**config.mk**
```make
export PLATFORM = ihp-sg13g2
export DESIGN_NAME = modmul_stream
export DESIGN_NICKNAME = d
export VERILOG_FILES = /design/src/rtl/modmul_stream.sv
export SDC_FILE = /design/constraint.sdc
export NUM_CORES = 1
export LEC_CHECK = 0
export BUFFER_PORTS_ARGS = -buffer_cell sg13g2_buf_1
export CORE_UTILIZATION = 50
export CTS_BUF_LIST = sg13g2_buf_4 sg13g2_buf_8
export DETAILED_ROUTE_END_ITERATION = 10
export GPL_TIMING_DRIVEN = 0
export PLACE_DENSITY = 0.66
export SETUP_SLACK_MARGIN = 0.3
export SLEW_MARGIN = 20
export SYNTH_ARGS = -nofsm -noshare
export SYNTH_HDL_FRONTEND = slang
export SYNTH_SLANG_ARGS = --single-unit
```
**constraint.sdc**
```tcl
create_clock -name clock -period 4.5 [get_ports clock]
set_input_delay 0.225 -clock clock [delete_from_list [all_inputs] [get_ports clock]]
set_output_delay 0.225 -clock clock [all_outputs]
set_load 0.01 [all_outputs]
```
**src/rtl/modmul_stream.sv**
```systemverilog
// Streaming (a*b) mod Q with a Barrett pipeline: operand register, then product, quotient estimate,
// partial remainder and final correction, all under one global enable. Optional MODMUL_CHECK_EN adds range_err.
module modmul_stream #(
  parameter int unsigned Q  = 12289,
  parameter int          K  = $clog2(Q),
  parameter int unsigned MU = 32'((64'd1 << (2 * K)) / Q)
) (
  input  logic         clock,
  input  logic         reset,
  input  logic         in_valid,
  output logic         in_ready,
  input  logic [K-1:0] in_a,
  input  logic [K-1:0] in_b,
  output logic         out_valid,
  input  logic         out_ready,
  output logic [K-1:0] out_r
`ifdef MODMUL_CHECK_EN
  ,
  output logic         range_err
`endif
);

  localparam int PW = 2 * K;
  localparam int TW = 2 * K + 2;
  localparam int RW = K + 2;

  localparam logic [RW-1:0] Q_R  = RW'(Q);
  localparam logic [TW-1:0] MU_T = TW'(MU);

  // Valid/ready: a transfer happens on a rising edge where valid and ready are both high; the whole
  // pipeline moves together whenever the output slot is empty or being drained (w_adv).
  logic w_adv;
  assign w_adv    = !r_v4 || out_ready;
  assign in_ready = w_adv;

  // Operand register: gives the accept-to-result latency of four edges.
  logic          r_v0;
  logic [K-1:0]  r_a;
  logic [K-1:0]  r_b;

  logic          r_v1;
  logic [PW-1:0] r_p1;

  logic          r_v2;
  logic [K:0]    r_qh2;
  logic [RW-1:0] r_p2;

  logic          r_v3;
  logic [RW-1:0] r_r3;

  logic          r_v4;
  logic [K-1:0]  r_out;

  logic [PW-1:0] w_prod;
  logic [K:0]    w_phi;
  logic [TW-1:0] w_t;
  logic [RW-1:0] w_qq;
  logic [RW-1:0] w_r;
  logic [RW-1:0] w_s1;
  logic [K-1:0]  w_s2;

  assign w_prod = PW'(r_a) * PW'(r_b);
  assign w_phi  = r_p1[PW-1:K-1];
  assign w_t    = TW'(w_phi) * MU_T;
  // Only the low K+2 bits of p - qh*Q matter since the true remainder is below 3Q < 2^(K+2).
  assign w_qq   = RW'(r_qh2) * Q_R;
  assign w_r    = r_p2 - w_qq;
  assign w_s1   = (r_r3 >= Q_R) ? (r_r3 - Q_R) : r_r3;
  assign w_s2   = K'((w_s1 >= Q_R) ? (w_s1 - Q_R) : w_s1);

  always_ff @(posedge clock or posedge reset) begin
    if (reset) begin
      r_v0  <= 1'b0;
      r_a   <= '0;
      r_b   <= '0;
      r_v1  <= 1'b0;
      r_p1  <= '0;
      r_v2  <= 1'b0;
      r_qh2 <= '0;
      r_p2  <= '0;
      r_v3  <= 1'b0;
      r_r3  <= '0;
      r_v4  <= 1'b0;
      r_out <= '0;
    end else if (w_adv) begin
      r_v0 <= in_valid;
      r_v1 <= r_v0;
      r_v2 <= r_v1;
      r_v3 <= r_v2;
      r_v4 <= r_v3;
      if (in_valid) begin
        r_a <= in_a;
        r_b <= in_b;
      end
      if (r_v0) r_p1 <= w_prod;
      if (r_v1) begin
        r_qh2 <= (K+1)'(w_t >> (K + 1));
        r_p2  <= r_p1[RW-1:0];
      end
      if (r_v2) r_r3 <= w_r;
      if (r_v3) r_out <= w_s2;
    end
  end

  assign out_valid = r_v4;
  assign out_r     = r_out;

`ifdef MODMUL_CHECK_EN
  localparam logic [K-1:0] Q_K = K'(Q);

  logic r_range_err;

  always_ff @(posedge clock or posedge reset) begin
    if (reset) begin
      r_range_err <= 1'b0;
    end else if (in_valid && w_adv && ((in_a >= Q_K) || (in_b >= Q_K))) begin
      r_range_err <= 1'b1;
    end
  end

  assign range_err = r_range_err;
`endif

endmodule
```
=== Yosys cells after proc, flatten, opt, wreduce, memory -nomap -nowiden ===
Index checks and enable logic that the tools add are counted.

* Bits in registers: 122
* Input bits: 32
* Output and inout port bits: 16

* $add $sub $neg: 3
* Multiply operators: 3
* Magnitude comparators: 2
* Muxes and demuxes: 2
* Reductions and logical operators: 7

{| class="wikitable"
|+ Operator list
! cell !! count
|-
| 16-bit by 14-bit greater-or-equal comparator with 1-bit output, second input constant || 2
|-
| 15-bit by 15-bit multiplier with 30-bit output, second input constant || 1
|-
| 14-bit by 14-bit multiplier with 28-bit output || 1
|-
| 15-bit by 14-bit multiplier with 16-bit output, second input constant || 1
|-
| 16-bit two-way mux || 1
|-
| 16-bit by 14-bit subtractor with 16-bit output, second input constant || 1
|-
| 16-bit subtractor || 1
|-
| 14-bit two-way mux || 1
|-
| 14-bit subtractor, second input constant || 1
|-
| 2-bit AND reduction || 5
|-
| 1-bit logical NOT || 1
|-
| 1-bit logical OR || 1
|}

=== Logic depth before layout (Yosys ltp) ===
Gate-level depths: netlist of the first run.

* Word-level depth: 4
* Mapped depth: 32
* Gate-level depth less buffers: 23

=== Least setup slack after synthesis of the first run ===
OpenSTA, ideal clock, no wires.

* Path type: reg2reg
* From: reg r_a[2]
* To: reg r_p1[25]
* Data arrival time: 3449 ps
* Required time: 4362 ps
* Setup slack: 912 ps
* Cell stages (with the launch flop): 30
* Buffers on the path: 6
* Clock period less this slack: 3588 ps
* Cell sequence: dfrbpq_1 -> buf_8 -> buf_16 -> nand2_1 -> o21ai_1 -> buf_1 -> or2_1 -> a21oi_1 -> or4_1 -> buf_2 -> a221oi_1 -> xnor2_1 -> xor2_1 -> nand3_1 -> a21oi_2 -> a21o_1 -> and3_2 -> o21ai_1 -> buf_2 -> a21o_2 -> a21o_2 -> nand3b_1 -> a21o_1 -> buf_4 -> a221oi_1 -> nor3_2 -> o21ai_1 -> nor3_1 -> mux2_1 -> a221oi_1

* Longest elaborated chain between the ends: 1

{| class="wikitable"
|+ RTL lines
! item !! RTL line !! text
|-
| start, declared || 38 || <nowiki>logic [K-1:0] r_a;</nowiki>
|-
| start signal, assigned || 92 || <nowiki>r_a <= in_a;</nowiki>
|-
| 14-bit by 14-bit multiplier with 28-bit output || 62 || <nowiki>assign w_prod = PW'(r_a) * PW'(r_b);</nowiki>
|-
| end signal, assigned || 95 || <nowiki>if (r_v0) r_p1 <= w_prod;</nowiki>
|-
| end, declared || 42 || <nowiki>logic [PW-1:0] r_p1;</nowiki>
|}

No other way between the ends.
A chain may end at the register's enable or synchronous reset.

=== Worst setup path in the final report of the first run ===
* From: reg r_b[10]
* To: reg r_p1[24]

* Longest elaborated chain between the ends: 1

{| class="wikitable"
|+ RTL lines
! item !! RTL line !! text
|-
| start, declared || 39 || <nowiki>logic [K-1:0] r_b;</nowiki>
|-
| start signal, assigned || 93 || <nowiki>r_b <= in_b;</nowiki>
|-
| 14-bit by 14-bit multiplier with 28-bit output || 62 ||
|}

No other way between the ends.

==> results.sh, run 1 <==
export IMPL_synth_avg_cell_area_um2=11.7
export IMPL_holdPathStages=2
export IMPL_numCtsBuffers=49
export IMPL_clk_latency_ns=0.32
export IMPL_port_buffers=47
export IMPL_grt_use_total_pct=11.9
export IMPL_dp_hpwl_um=70300
export IMPL_crit_top_cell="xnor2_1"
export IMPL_ioPinCount=48
export IMPL_metal4WireLength_um=7680
export IMPL_place_congestion=0.470
export IMPL_wirelength_um=89400
export IMPL_worstPathArrival_ns=4.20
export IMPL_crit_slowest_cell="buf_1"
export IMPL_post_drt_wl_per_cell_um=25.4
export IMPL_start_util_pct=50.8
export IMPL_synth_cell_types=37
export IMPL_worstHoldEndpoint="r_a[5]"
export IMPL_antenna_found_initial=0
export IMPL_dieArea_mm2=0.0921
export IMPL_cts_max_level=5
export IMPL_antenna_cells=0
export IMPL_taps=0
export IMPL_multi_input_area_mm2=0.0271
export IMPL_drive_gt1_share_pct=8.54
export IMPL_fin_area_mm2=0.0413
export IMPL_cts_sinks=122
export IMPL_hold_viol=0
export IMPL_hp_class="in2reg"
export IMPL_min_from="in_a[5]"
export IMPL_r2r_worst_path_cells=29
export IMPL_via_count=22200
export IMPL_dr_pass1_iters=5
export IMPL_tightest_slew_ns=0.382
export IMPL_die_width_um=303
export IMPL_drc_errors=0
export IMPL_fin_setup_tns_ns=0
export IMPL_cts_root_buf="buf_8"
export IMPL_layout_setup_ws_ns=0.486
export IMPL_rsz0062_at_grt="true"
export IMPL_synth_cells=3084
export IMPL_slew_headroom_pct=84.8
export IMPL_endpoint_kind="register"
export IMPL_path_class="reg2reg"
export IMPL_clk_pin_slew_ns=0.03
export IMPL_grt_pass1_vias=20200
export IMPL_via_per_inst=6.30
export IMPL_ys_ff_latch=122
export IMPL_fillers=4038
export IMPL_finalSetupViolCount=0
export IMPL_status="finished, violations left"
export IMPL_timing_reg2reg_setup_slack_ns=0.49
export IMPL_ant_nets=0
export IMPL_fin_crit_ns=4.01
export IMPL_die_h_um=303
export IMPL_synth_warning_count=1
export IMPL_drt_iter0_drc=1604
export IMPL_coreArea_mm2=0.0709
export IMPL_metal3_length_um=36400
export IMPL_ff_latch_area_mm2=0.00598
export IMPL_cap_viol_max_count=0
export IMPL_post_dp_cell_area_mm2=0.0375
export IMPL_wl_metal2_um=45100
export IMPL_post_route_util_pct=58.2
export IMPL_grt_pass1_wl_um=133000
export IMPL_grt_overflow=0
export IMPL_ys_seq_area_share_pct=16.6
export IMPL_area_growth_syn_to_layout_pct=14.6
export IMPL_fanout_violations=1
export IMPL_violations="fanout limit"
export IMPL_finalClockSkew_ns=0.0171
export IMPL_final_nets=3551
export IMPL_critPathMaxFanout=8
export IMPL_grt_max_degree=17
export IMPL_syn_num_nets=3116
export IMPL_fmax_ghz=0.249
export IMPL_timing_rr_start="r_b[10]"
export IMPL_synth_cell_area_mm2=0.0360
export IMPL_cp_required_ns=4.68
export IMPL_synthFlopType="dfrbpq_1"
export IMPL_place_ws_ns=-0.509
export IMPL_clk_path_buf_depth=3
export IMPL_placementRows=70
export IMPL_post_route_period_util_pct=89.2
export IMPL_slew_viol_final=0
export IMPL_cts_tree="done"
export IMPL_r2r_end="r_p1[24]"
export IMPL_cpPeakStageDelay_ns=0.21
export IMPL_critPathLaunchType="register"
## cell type report
class / count / share of cell area, %
Clock buffer: 49 / 2.80
Buffer: 280 / 7.02
Inverter: 103 / 1.37
Sequential cell: 122 / 14.5
Multi-Input combinational cell: 2579 / 65.6
Clock inverter: 6 / 0.0791
Timing Repair Buffer: 384 / 8.69
## cell families after synthesis
group / count (synthesis) / share of synthesized area (%)
XOR/XNOR: 594 / 23.9
multiplexers: 82 / 4.13
AND/OR/NAND/NOR: 1225 / 27.9
AO/OA/AOI/OAI: 678 / 18.5
flip-flops: 122 / 16.6
buffers and inverters: 383 / 8.93
## cells in the mapped netlist (13+ instances only)
master	n	share of area, %
nand2_1	477	9.6
xnor2_1	445	18
o21ai_1	343	8.6
nor2_1	251	5.1
buf_1	199	4.0
a21oi_1	179	4.5
xor2_1	149	6.0
dfrbpq_1	122	17
inv_1	103	1.6
and2_1	87	2.2
nand2b_1	87	2.2
mux2_1	82	4.1
nor2b_1	74	1.9
a22oi_1	69	2.1
or2_1	64	1.6
a21o_1	54	1.9
nor3_1	48	1.2
nand3_1	46	1.2
buf_2	38	0.96
nand4_1	31	0.94
a221oi_1	30	1.2
buf_4	21	0.85
buf_8	20	1.3
and3_1	15	0.53
or3_1	13	0.46
## routing by layer
| layer | track usage [%] | vias to the layer above | part of all wire, % |
|---|---|---|---|
| Metal3 | 18.2 | 1074 | 41 |
| Metal1 | - | 11100 | - |
| Metal4 | 0.825 | 28 | 8.6 |
| Metal2 | 30.0 | 10000 | 50 |
| Metal5 | 0.0406 | - | 0.20 |
## critical path, delay by kind of cell, from the launching register on
kind,cells,cell delay [ns]
buffers and inverters,8,1.01
AO/OA/AOI/OAI,7,0.89
XOR/XNOR,11,1.50
flip-flops,1,0.17
AND/OR/NAND/NOR,3,0.29
## cells in the final DEF (no fill, tap or decap), types with 12 or more instances in the layout
cell,instances
a21oi_1,164
or3_1,13
and3_1,15
or2_1,64
buf_1,472
mux2_1,82
buf_16,13
nand2_1,462
buf_2,99
nand2b_1,87
nand3b_1,12
a21o_1,54
nor2b_1,73
nor3_1,46
inv_1,107
xnor2_1,445
a21oi_2,16
nand4_1,31
dfrbpq_1,118
xor2_1,149
a221oi_1,30
a22oi_1,69
nand3_1,46
nor2_1,245
and2_1,87
buf_4,35
buf_8,94
nand2_2,17
o21ai_1,343
## through the flow
| step | instances | hold WS, ns |
|---|---|---|
| after CTS | 3391 | 0.0469 |
| after floorplan | 3084 | 0.262 |
| after global routing | 3523 | 0.0276 |
| after detailed placement | 3283 | 0.275 |
| after global placement | 3131 | 0.271 |
| final | 3523 | 0.0868 |
## worst max-delay path by stage
stage	startpoint	endpoint	slack [ns]	cells past startpoint
final	r_b[10]	r_p1[24]	0.49	29
after global placement	r_p1[18]	r_qh2[13]	0.37	29
after CTS	r_b[3]	r_p1[26]	0.31	33
after floorplan	r_a[2]	r_p1[25]	0.91	29
after detailed placement	r_a[2]	r_p1[25]	-0.51	32
after global routing	r_a[2]	r_p1[25]	0.17	29
## timing repair
| action | 4_1_cts | 5_1_grt |
|---|---|---|
| pin swaps | 47 | 139 |
| setup endpoints to repair | 17 | 16 |
| setup buffers | 53 | 132 |
| gates resized for setup | 48 | 182 |
| hold buffers | 0 | 0 |
## sequential cells by signal, indices dropped and copies added, names as in the netlist
register   count
out_r         14
out_valid      1
r_a           14
r_b           14
r_p1          28
r_p2          16
r_qh2         15
r_r3          16
r_v0           1
r_v1           1
r_v2           1
r_v3           1
Power of run 1 is not shown: default switching activity piles up to over one toggle a cycle in this logic, so the estimate is an artifact.
==> run 2, diff against run 1 <==
- CORE_MARGIN: unset -> 25
==> run 2 against run 1 <==
Compared with the run above:
- the flow still finishes with violations (fanout limit)
- flip-flop and latch count unchanged
- setup slack worse by 0.17 ns
- largest cell class unchanged
- global-route usage is 0.94 points lower
- critical path type unchanged
- cell count is 0.48% higher
==> results.sh, run 2 (synthesis results as in run 1) <==
export IMPL_dieArea_mm2=0.101
export IMPL_drive_gt1_share_pct=8.45
export IMPL_worstPathArrival_ns=4.37
export IMPL_grt_overflow=0
export IMPL_largestRegisters="r_p1: 28 flops, r_p2: 16 flops, r_r3: 16 flops"
export IMPL_ioPinCount=48
export IMPL_cpPeakStageDelay_ns=0.21
export IMPL_slew_headroom_pct=82.1
export IMPL_taps=0
export IMPL_wirelength_um=90200
export IMPL_grt_max_degree=17
export IMPL_placementRows=70
export IMPL_start_util_pct=50.8
export IMPL_crit_slowest_cell="xor2_1"
export IMPL_ant_nets=0
export IMPL_metal4WireLength_um=7900
export IMPL_crit_top_cell="buf_1"
export IMPL_area_growth_syn_to_layout_pct=14.5
export IMPL_fmax_ghz=0.239
export IMPL_final_nets=3568
export IMPL_grt_pass1_vias=20300
export IMPL_die_h_um=318
export IMPL_ff_latch_area_mm2=0.00598
export IMPL_drc_errors=0
export IMPL_final_cell_mix="491 x buf_1, 463 x nand2_1, 445 x xnor2_1"
export IMPL_critPathLaunchType="register"
export IMPL_largest_register_ffs=28
export IMPL_cts_tree="done"
export IMPL_slew_viol_final=0
export IMPL_drt_iter0_drc=1813
export IMPL_cts_sinks=122
export IMPL_regMostFlops="r_p1"
export IMPL_antenna_cells=0
export IMPL_fin_crit_ns=4.19
export IMPL_hold_viol=0
export IMPL_critPathMaxFanout=7
export IMPL_endpoint_kind="register"
export IMPL_via_per_inst=6.32
export IMPL_cts_max_level=5
export IMPL_tightest_slew_ns=0.448
export IMPL_holdPathStages=2
export IMPL_antenna_found_initial=0
export IMPL_wl_metal2_um=45300
export IMPL_violations="fanout limit"
export IMPL_post_route_util_pct=58.2
export IMPL_fin_hold_ws_ns=0.0919
export IMPL_dr_pass1_iters=5
export IMPL_finalClockSkew_ns=0.0139
export IMPL_post_route_period_util_pct=93.1
export IMPL_clk_latency_ns=0.32
export IMPL_fanout_violations=1
export IMPL_grt_pass1_wl_um=135000
export IMPL_fillers=4110
export IMPL_coreArea_mm2=0.0709
export IMPL_cts_root_buf="buf_8"
export IMPL_metal3_length_um=36900
export IMPL_status="finished, violations left"
export IMPL_clk_path_buf_depth=3
export IMPL_grt_use_total_pct=11.0
export IMPL_layout_commonest_cell="buf_1"
export IMPL_dp_hpwl_um=71300
export IMPL_port_buffers=47
export IMPL_numCtsBuffers=49
export IMPL_path_class="reg2reg"
export IMPL_clk_pin_slew_ns=0.03
export IMPL_via_count=22400
export IMPL_hp_class="in2reg"
export IMPL_post_drt_wl_per_cell_um=25.5
export IMPL_r2r_worst_path_cells=42
export IMPL_multi_input_area_mm2=0.0270
export IMPL_place_congestion=0.472
export IMPL_cap_viol_max_count=0
export IMPL_die_width_um=318
export IMPL_finalSetupViolCount=0
export IMPL_rsz0062_at_grt="true"
export IMPL_cp_required_ns=4.68
-- run 2: cell type report --
class | instances | share of cell area (%)
multi-input cells | 2579 | 65.5
flip-flops and latches | 122 | 14.5
repair buffers | 401 | 8.76
plain buffers | 280 | 6.94
clock buffers | 49 | 2.80
inverters | 103 | 1.37
clock inverters | 6 | 0.0792
-- run 2: path summary, 6_finish.rpt --
path / slack [ns] / endpoint / from
max: 0.31 / r_p1[13] / r_a[2]
min: 0.09 / r_a[5] / in_a[5]
max reg2reg: 0.31 / r_p1[13] / r_a[2]
min reg2reg: 0.28 / out_r[11] / out_r[11]
max in group asynchronous: 2.77 / r_a[1] / reset
min in group asynchronous: 0.50 / r_p1[23] / reset
-- run 2: metal layers --
layer,vias to the layer above,GRT usage [%],share of wire (%)
Metal1,11100,-,-
Metal2,10200,28.0,50
Metal3,1067,16.6,41
Metal4,17,0.594,8.8
Metal5,-,0,0.14
-- run 2: per-stage QoR --
stage	setup TNS (ns)	setup slack (ns)	cell area [µm²]	cells
2_1_floorplan	0	0.912	36000	3084
3_3_place_gp	0	0.368	36400	3131
3_5_place_dp	-3.73	-0.549	37500	3283
4_1_cts	0	0.288	39300	3409
5_1_grt	0	0.0557	41300	3540
6_report	0	0.312	41300	3540
-- run 2: timing repair --
item / CTS / global route
gates resized for setup: 52 / 168
hold buffers: 0 / 0
gates cloned: 0 / 0
setup buffers: 71 / 131
pin swaps: 45 / 134
hold endpoints to repair: 0 / 0
setup endpoints to repair: 17 / 18
-- run 2: worst max-delay path: cells and delay by family, from the launching register on --
kind                      cells  cell delay [ns]
AOI/OAI and AO/OA             3             0.26
xor gates and xnor gates     11             1.54
buffers and inverters        26             1.86
DFF                           1             0.18
and+or+nand+nor               2             0.18
Power of run 2 is left out for the same reason.
==> run 3, diff against run 2 <==
- PLACE_DENSITY: 0.66 -> 0.68
- clock period: 4.5 -> 3.4 ns (I/O delays scaled with it)
==> run 3 against run 2 <==
Compared with the run above:
- the flow finishes with violations (fanout limit, setup timing)
- global-route usage rose by 0.50 points
- hold slack got worse by 0.048 ns
- sequential share of layout area fell by 0.73 points
==> results.sh, run 3 (synthesis results as in run 1) <==
export IMPL_hp_class="in2reg"
export IMPL_hold_buffers=0
export IMPL_port_buffers=47
export IMPL_grt_pass1_wl_um=141000
export IMPL_grt_pass1_vias=21000
export IMPL_drc_errors=0
export IMPL_numCtsBuffers=49
export IMPL_fillers=3936
export IMPL_place_congestion=0.479
export IMPL_critPathMaxFanout=5
export IMPL_slew_viol_final=0
export IMPL_finalClockSkew_ns=0.0169
export IMPL_cts_max_level=5
export IMPL_hold_viol=0
export IMPL_area_growth_syn_to_layout_pct=20.8
export IMPL_clk_path_buf_depth=3
export IMPL_violations="fanout limit, setup timing"
export IMPL_drt_iter0_drc=1909
export IMPL_dieArea_mm2=0.101
export IMPL_clk_pin_slew_ns=0.04
export IMPL_cts_sinks=122
export IMPL_fanout_violations=1
export IMPL_cts_root_buf="buf_8"
export IMPL_cap_viol_max_count=0
export IMPL_cpPeakStageDelay_ns=0.21
export IMPL_post_route_period_util_pct=117
export IMPL_die_h_um=318
export IMPL_layout_commonest_cell="buf_1"
export IMPL_fin_crit_ns=3.98
export IMPL_clk_latency_ns=0.31
export IMPL_holdPathStages=2
export IMPL_crit_slowest_cell="xnor2_1"
export IMPL_rsz0062_at_grt="true"
export IMPL_slew_headroom_pct=84.9
export IMPL_multi_input_area_mm2=0.0274
export IMPL_largestRegisters="r_p1: 28 flops, r_p2: 16 flops, r_r3: 16 flops"
export IMPL_start_util_pct=50.8
export IMPL_via_per_inst=6.29
export IMPL_tightest_slew_ns=0.378
export IMPL_ff_latch_area_mm2=0.00599
export IMPL_post_drt_wl_per_cell_um=25.3
export IMPL_final_nets=3749
export IMPL_place_ws_ns=-1.59
export IMPL_drive_gt1_share_pct=11.9
export IMPL_wirelength_um=94200
export IMPL_cts_tree="done"
export IMPL_grt_use_total_pct=11.5
export IMPL_placementRows=70
export IMPL_grt_max_degree=17
export IMPL_die_width_um=318
export IMPL_worstPathArrival_ns=4.17
export IMPL_via_count=23400
export IMPL_cp_required_ns=3.59
export IMPL_dr_pass1_iters=5
export IMPL_fin_setup_tns_ns=-8.15
export IMPL_fin_hold_ws_ns=0.0440
export IMPL_dp_hpwl_um=70600
export IMPL_status="finished, violations left"
export IMPL_crit_top_cell="xnor2_1"
export IMPL_antenna_found_initial=0
export IMPL_r2r_worst_path_cells=33
export IMPL_coreArea_mm2=0.0709
export IMPL_ant_nets=0
export IMPL_final_cell_mix="600 x buf_1, 445 x xnor2_1, 444 x nand2_1"
export IMPL_largest_register_ffs=28
export IMPL_grt_overflow=0
export IMPL_critPathLaunchType="register"
export IMPL_layout_setup_ws_ns=-0.581
export IMPL_antenna_cells=0
export IMPL_taps=0
export IMPL_finalSetupViolCount=20
export IMPL_regMostFlops="r_p1"
export IMPL_ioPinCount=48
export IMPL_path_class="reg2reg"
export IMPL_post_route_util_pct=61.4
export IMPL_endpoint_kind="register"
export IMPL_fmax_ghz=0.251
## run 3: worst max-delay path: cells and delay by family (launching register included)
family,cells,cell delay (ns)
xor+xnor,8,1.29
flops,1,0.19
simple gates,5,0.52
compound gates,9,0.93
buf+inv,11,0.90
## run 3: area by class of cell
type                            count  area share (%)
Clock buffer                       49            2.66
Clock inverter                      6          0.0751
Timing Repair Buffer              582            12.1
Sequential cell                   122            13.8
Multi-Input combinational cell   2579            62.9
Buffer                            280            7.20
Inverter                          103            1.31
## run 3: through the flow
step / area [µm²] / instances
finish: 43500 / 3721
global route: 43500 / 3721
CTS: 42400 / 3629
detailed placement: 37600 / 3283
global placement: 36500 / 3131
floorplan: 36200 / 3084
## run 3: layer usage
layer | vias up | wire length [µm] | GRT usage, %
Metal1 | 11500 | - | -
Metal2 | 10500 | 46300 | 29.4
Metal3 | 1401 | 37600 | 16.7
Metal4 | 39 | 10100 | 1.35
Metal5 | - | 217 | 0
## run 3: timing repair
item                                    4_1_cts  5_1_grt
pin swaps                                   181      143
resized for setup                           278       83
endpoints found under the setup margin       48       41
setup buffers                               291       92
gates cloned                                  0        0
## run 3: path summary, 6_finish.rpt
path                           from       end  slack [ns]
max                          r_b[3]  r_p1[26]       -0.58
min                         in_a[3]    r_a[3]        0.04
max reg2reg                  r_b[3]  r_p1[26]       -0.58
min reg2reg                out_r[6]  out_r[6]        0.28
max in group asynchronous     reset    r_a[2]        1.81
min in group asynchronous     reset  r_p1[27]        0.36
Power of run 3 is left out for the same reason.
